## src/rtl/vector_buffer.sv

```systemverilog
// Serial-to-parallel collector: MSB-first bit assembly into WIDTH-bit words, queued in a DEPTH-entry FIFO.
// Define VECTOR_BUFFER_OVF_EN to add the sticky overflow output for dropped words.
module vector_buffer #(
  parameter int WIDTH = 8,
  parameter int DEPTH = 4
) (
  input  logic             clk,
  input  logic             reset,
  input  logic             input_bit,
  input  logic             bit_valid,
  input  logic             req,
  output logic [WIDTH-1:0] vector,
  output logic             valid
`ifdef VECTOR_BUFFER_OVF_EN
  ,
  output logic             overflow
`endif
);

  localparam int AW = $clog2(DEPTH);
  localparam int CW = AW + 1;
  localparam int BW = (WIDTH > 1) ? $clog2(WIDTH) : 1;
  localparam logic [BW-1:0] LAST_BIT = BW'(WIDTH - 1);
  localparam logic [CW-1:0] FULL_CNT = CW'(DEPTH);

  logic [WIDTH-1:0] shift_q, shift_d;
  logic [BW-1:0]    cnt_q, cnt_d;
  logic [WIDTH-1:0] mem_q [DEPTH];
  logic [AW-1:0]    wptr_q, rptr_q;
  logic [CW-1:0]    count_q, count_d;
  logic [WIDTH-1:0] vec_q;
  logic             vld_q;
  logic             word_done, push, pop;

  assign word_done = bit_valid && (cnt_q == LAST_BIT);
  assign pop       = req && (count_q != '0);
  // A pop on the same edge frees the slot, so a full FIFO still accepts the word.
  assign push      = word_done && ((count_q != FULL_CNT) || pop);

  always_comb begin
    shift_d = shift_q;
    cnt_d   = cnt_q;
    if (bit_valid) begin
      shift_d = {shift_q[WIDTH-2:0], input_bit};
      cnt_d   = word_done ? '0 : cnt_q + 1'b1;
    end
    count_d = count_q + {{AW{1'b0}}, push} - {{AW{1'b0}}, pop};
  end

  always_ff @(posedge clk or posedge reset) begin
    if (reset) begin
      shift_q <= '0;
      cnt_q   <= '0;
      wptr_q  <= '0;
      rptr_q  <= '0;
      count_q <= '0;
      vec_q   <= '0;
      vld_q   <= 1'b0;
      for (int i = 0; i < DEPTH; i++) mem_q[i] <= '0;
    end else begin
      shift_q <= shift_d;
      cnt_q   <= cnt_d;
      count_q <= count_d;
      vld_q   <= pop;
      if (push) begin
        mem_q[wptr_q] <= shift_d;
        wptr_q        <= wptr_q + 1'b1;
      end
      if (pop) begin
        vec_q  <= mem_q[rptr_q];
        rptr_q <= rptr_q + 1'b1;
      end
    end
  end

  assign vector = vec_q;
  assign valid  = vld_q;

`ifdef VECTOR_BUFFER_OVF_EN
  logic ovf_q;

  always_ff @(posedge clk or posedge reset) begin
    if (reset) ovf_q <= 1'b0;
    else       ovf_q <= ovf_q | (word_done && !push);
  end

  assign overflow = ovf_q;
`endif

endmodule

```

## config.mk

```make
export PLATFORM = asap7
export DESIGN_NAME = vector_buffer
export DESIGN_NICKNAME = d
export VERILOG_FILES = /design/src/rtl/vector_buffer.sv
export SDC_FILE = /design/constraint.sdc
export NUM_CORES = 1
export LEC_CHECK = 0
export BUFFER_PORTS_ARGS = -buffer_cell BUFx2_ASAP7_75t_R
export CAP_MARGIN = 15
export CORE_MARGIN = 1
export CORE_UTILIZATION = 30
export CORNER = BC
export CTS_BUF_LIST = BUFx8_ASAP7_75t_R
export DETAILED_ROUTE_END_ITERATION = 6
export GPL_ROUTABILITY_DRIVEN = 0
export PLACE_DENSITY_LB_ADDON = 0.12
export SYNTH_ARGS = -nofsm -noshare
export SYNTH_HDL_FRONTEND = slang
export SYNTH_SLANG_ARGS = --single-unit
```

## constraint.sdc

```tcl
# times in ps, capacitances in fF
create_clock -name clk -period 366 [get_ports clk]
set_input_delay 91.5 -clock clk [delete_from_list [all_inputs] [get_ports clk]]
set_output_delay 91.5 -clock clk [all_outputs]
set_load 0.5 [all_outputs]
```

==> reports/qor.yml, run 1 <==
r2r_slack_ps: 116
post-route-period-util: 0.741
critPathMaxFanout: 16
drc: 0
power.share.clock: 0.214
critPathCapture: "mem_q[0]"
viasPerCell: 5.66
synth-seq-cells: 59
path_cells: "BUFx2 > INVx4 > OR4x1 > OR4x1 > NAND2x1 > OA21x2"
route.antenna.remaining_nets: 0
pin_count: 14
rr_worst_depth: 7
nets: 349
cts_setup_buffers: 0
m2_length_um: 342
die_w_um: 14.0
m2_usage: 0.123
start_util: 0.305
cp_slowest_cell: "OR4x1"
synthDistinctLibCells: 25
tightest_slew_ps: 145
track_usage: 0.0490
post_cts_resize_count: 0
path_delay_family: "simple AND/OR/NAND/NOR gates"
critical_path_class: "in -> reg"
dr_wl_m3_um: 310
crit_buf_inv: 2
min_from: "vector[2]"
dpl.hpwl_um: 468
total_power_uw: 1180
m4RoutedLength_um: 45
r2r_end: "count_q[2]"
cts_buffers: 9
m4_usage: 0.0177
rows: 44
syn_area_sq_um: 43.2
crit_top_cell: "OR4x1"
p_sw_uw: 367
synth-seq-area-share: 0.517
wl_um: 716
die_h_um: 14.0
cts.path.max_buffers: 2
fill_cells: 679
drive_gt1_frac: 0.316
coreArea_sq_um: 142
pwr-share-comb: 0.356
cp-end-kind: "register"
drtPass1Iterations: 2
syn_area_per_cell_sq_um: 0.155
setup_viol: 0
final.setup.tns_ps: 0
area_growth_pct: 14.1
status: "finished, final reports clean"
cts.clk_slew.worst_paths_ps: 10
crit_cells: 6
final_cell_mix: "59 x DFFASRHQNx1, 59 x TIEHIx1, 46 x NAND2x1"
wl_per_cell_um: 1.64
reg2reg_from: "count_q[1]"
max_freq_mhz: 3690
gr-total-overflow: 0
h-tree-depth: 3
tritoncts: "done"
switching_share: 0.311
slowest_delay_ps: 71
p_int_uw: 814
cts_root_buf: "BUFx8"
placed_cells: 420
cp.arrival_ps: 297
diodes: 0
clk_latency_ps: 40
cp.required_ps: 391
cts.sinks: 59
ctsHoldBuffers: 0
grt_busiest_layer: "M2"
finalNonFillerCells: 436
ir_worst_vdd_v: 0.00345
p_leak_uw: 0.0242
start_kind: "input pin"
maxCapViolations: 0
finalCriticalPeriod_ps: 271
min_path_type: "reg -> reg"
num_vias: 2469
die_area_sq_um: 196
maxSlewHeadroom: 0.547
ys_warn_count: 1
synthesis.instances: 279
cp-startpoint: "bit_valid"
powerDensity_nw_per_um2: 24000
rsz0062_at_grt: "no"
grt_pass1_wl_um: 1180
grt_pass1_vias: 2216
gr-usage-m3: 0.0809
finClkSkew_ps: 2.04
grt_max_degree: 60
dr.first_iter.drc_count: 53
hold_viol_final: 0
slew_violations: 0
pwr-share-seq: 0.430
io_buffers: 13
## Yosys cell counts
cell,count,share of area
AOI21x1,10,0.027
AO221x1,1,0.0034
BUFx12f,4,0.024
NOR2x1,4,0.0081
INVx4,1,0.0020
OR3x1,1,0.0020
FAx1,1,0.0047
BUFx2,13,0.022
OR4x1,5,0.012
AND4x1,1,0.0024
XNOR2x2,8,0.030
NAND2x2,2,0.0067
NAND3x1,1,0.0037
BUFx6f,5,0.017
INVx1,37,0.037
OAI21x1,2,0.0054
AND2x2,12,0.024
OA211x2,16,0.043
NAND2x1,46,0.093
OA21x2,38,0.090
AO21x1,9,0.018
XOR2x2,1,0.0037
DFFASRHQNx1,59,0.52
OR2x2,1,0.0020
TIEHIx1,1,0.0010
## registers in the layout (all words and copies together), names as in the netlist
name     flops
mem_q       32
valid        1
wptr_q       2
count_q      3
vector       8
rptr_q       2
shift_q      8
cnt_q        3
## layout make-up
class                           instances  area (sq um)  area share
Timing Repair Buffer                   17          1.30      0.0263
Multi-Input combinational cell        159          16.4       0.332
Clock inverter                          3         0.146     0.00296
Tap cell                               88          2.57      0.0520
Clock buffer                           13          2.27      0.0461
Tie cell                               59          2.58      0.0523
Sequential cell                        59          22.4       0.453
Inverter                               38          1.71      0.0346
## worst reg2reg max path, stage delays in order, from the launching register on
cell,delay [ps]
DFFASRHQNx1,62
NAND3x1,30
NAND2x2,22
INVx1,37
NAND2x1,16
FAx1,23
XNOR2x2,29
XNOR2x2,20
## worst min path at each step
stage	depth (start not counted)	to	slack [ps]
after CTS	1	vector[3]	40
after global placement	1	vector[3]	39
after global routing	1	vector[1]	40
final	1	vector[2]	40
after floorplan	1	vector[0]	38
after detailed placement	1	vector[3]	40
## metal layers
layer / share of wire / up-vias
M6: 0 / 0
M3: 0.43 / 76
M5: 0.025 / 0
M1: - / 954
M7: 0 / -
M2: 0.48 / 1423
M4: 0.063 / 16
## power groups by stage
stage               clock, uW  combinational [uW]  sequential, uW
CTS                       258                 426             510
global placement            0                 423             515
finish                    253                 421             508
global route              266                 447             517
floorplan                   0                 414             488
detailed placement          0                 424             514
## cell families after synthesis
logic type / after synthesis / share of synthesized area
AO/OA/AOI/OAI: 76 / 0.187
AND/OR/NAND/NOR: 73 / 0.154
buffers and inverters: 60 / 0.103
flip-flops: 59 / 0.517
XOR/XNOR: 9 / 0.0334
adder cells (fa/ha/maj): 1 / 0.00472
other: 1 / 0.00101
## per-stage QoR
stage / area, sq um / worst slack (ps) / util / hold slack [ps]
after floorplan: 45.8 / 110 / - / 38.0
after global placement: 46.9 / 58.4 / 0.331 / 39.2
after detailed placement: 46.9 / 57.5 / 0.331 / 39.5
after CTS: 49.3 / 97.5 / 0.348 / 39.8
after global routing: 49.3 / 85.9 / 0.348 / 40.5
final: 49.3 / 94.7 / 0.348 / 39.6
(Power assumes the default switching activity.)
==> run 2, diff against run 1 <==
clock period = 226 ps   (was 366 ps; I/O delays follow)
==> reports/qor.yml, run 2 (synthesis results as in run 1) <==
status: "finished, final reports clean"
post-route-period-util: 0.912
cts_setup_buffers: 0
final_cell_mix: "59 x DFFASRHQNx1, 59 x TIEHIx1, 46 x NAND2x1"
r2r_slack_ps: 20
track_usage: 0.0494
rows: 44
dr_wl_m3_um: 325
m4RoutedLength_um: 40
rr_worst_depth: 6
start_kind: "register"
wl_um: 733
placed_cells: 434
drc: 0
cts.sinks: 59
stdcell_area_sq_um: 50.8
pwr-share-seq: 0.408
drtPass1Iterations: 2
m2_length_um: 348
num_vias: 2577
drive_gt1_frac: 0.343
grt_pass1_vias: 2243
reg2reg_from: "cnt_q[0]"
cts.path.max_buffers: 2
start_util: 0.305
pin_count: 14
viasPerCell: 5.73
largest_register_ffs: 32
cts.clk_slew.worst_paths_ps: 11
die_h_um: 14.0
route.antenna.remaining_nets: 0
placed_area_sq_um: 48.4
clk_latency_ps: 40
cp.arrival_ps: 232
max_freq_mhz: 4850
top_register: "mem_q"
setup_viol: 0
ir_worst_vdd_v: 0.00552
rsz0062_at_grt: "no"
dr.first_iter.drc_count: 58
finalCriticalPeriod_ps: 206
cts_root_buf: "BUFx8"
powerDensity_nw_per_um2: 38400
p_sw_uw: 603
r2r_end: "count_q[2]"
die_area_sq_um: 196
pwr-share-comb: 0.382
wl_per_cell_um: 1.63
cp-end-kind: "register"
cp-startpoint: "cnt_q[0]"
io_buffers: 13
maxSlewHeadroom: 0.713
finClkSkew_ps: 1.88
nets: 363
critPathCapture: "count_q[2]"
grt_max_degree: 60
tightest_slew_ps: 91.8
coreArea_sq_um: 142
gr-total-overflow: 0
p_int_uw: 1350
critPathMaxFanout: 7
maxCapViolations: 0
hold_viol_final: 0
min_path_type: "in -> reg"
dpl.hpwl_um: 482
die_w_um: 14.0
finalNonFillerCells: 450
p_leak_uw: 0.0261
cts_buffers: 9
slew_violations: 0
grt_pass1_wl_um: 1190
critical_path_class: "reg -> reg"
cp.required_ps: 252
diodes: 0
power.share.clock: 0.210
switching_share: 0.309
area_growth_pct: 17.6
post_cts_resize_count: 0
ctsHoldBuffers: 0
h-tree-depth: 3
tritoncts: "done"
hold-worst-slack_ps: 37.2
-- run 2: changes by cell type in the layout (fill, tap and decap cells not counted), sizes merged --
cell	change
BUF	+14
-- run 2: how the worst min path moves through the flow --
stage / startpoint / end / slack, ps / cells past startpoint
after floorplan: vector[0] / vector[0] / 38 / 1
after global placement: vector[5] / vector[5] / 39 / 1
after detailed placement: vector[5] / vector[5] / 40 / 1
after CTS: input_bit / shift_q[0] / 37 / 2
after global routing: input_bit / shift_q[0] / 37 / 2
final: input_bit / shift_q[0] / 37 / 2
-- run 2: layer usage --
layer	global-route usage	vias to the layer above	share of wire
M7	0	-	0
M6	0	0	0
M5	0.0208	0	0.026
M4	0.0167	19	0.055
M3	0.0818	84	0.44
M2	0.126	1492	0.47
M1	-	982	-
-- run 2: per-stage QoR --
stage | utilization | power (uW) | TNS [ps] | setup WS (ps)
after floorplan | - | 1460 | 0 | 1.25
after global placement | 0.342 | 1560 | -8.13 | -8.13
after detailed placement | 0.342 | 1560 | -9.11 | -9.11
after CTS | 0.359 | 1970 | 0 | 18.8
after global routing | 0.359 | 2030 | 0 | 13.7
final | 0.359 | 1950 | 0 | 19.8
-- run 2: cell type report --
class	instances	area, sq um
Tie cell	59	2.58
Tap cell	88	2.57
Multi-Input combinational cell	159	16.4
Clock buffer	13	2.27
Sequential cell	59	22.4
Fill cell	721	90.9
Clock inverter	3	0.146
Timing Repair Buffer	31	2.81
Inverter	38	1.71
-- run 2: worst max-delay path, cell delays in order, from the launching register on --
cell and delay (ps):
DFFASRHQNx1 43, OR4x1 41, XNOR2x2 26, NOR2x1 11
FAx1 21, XNOR2x2 28, XNOR2x2 20
-- run 2: power by group through the flow --
stage / clock, uW / sequential, uW / combinational (uW)
after floorplan: 0 / 790 / 671
after global placement: 0 / 807 / 749
after detailed placement: 0 / 807 / 751
after CTS: 417 / 799 / 754
after global routing: 432 / 809 / 785
final: 410 / 796 / 746
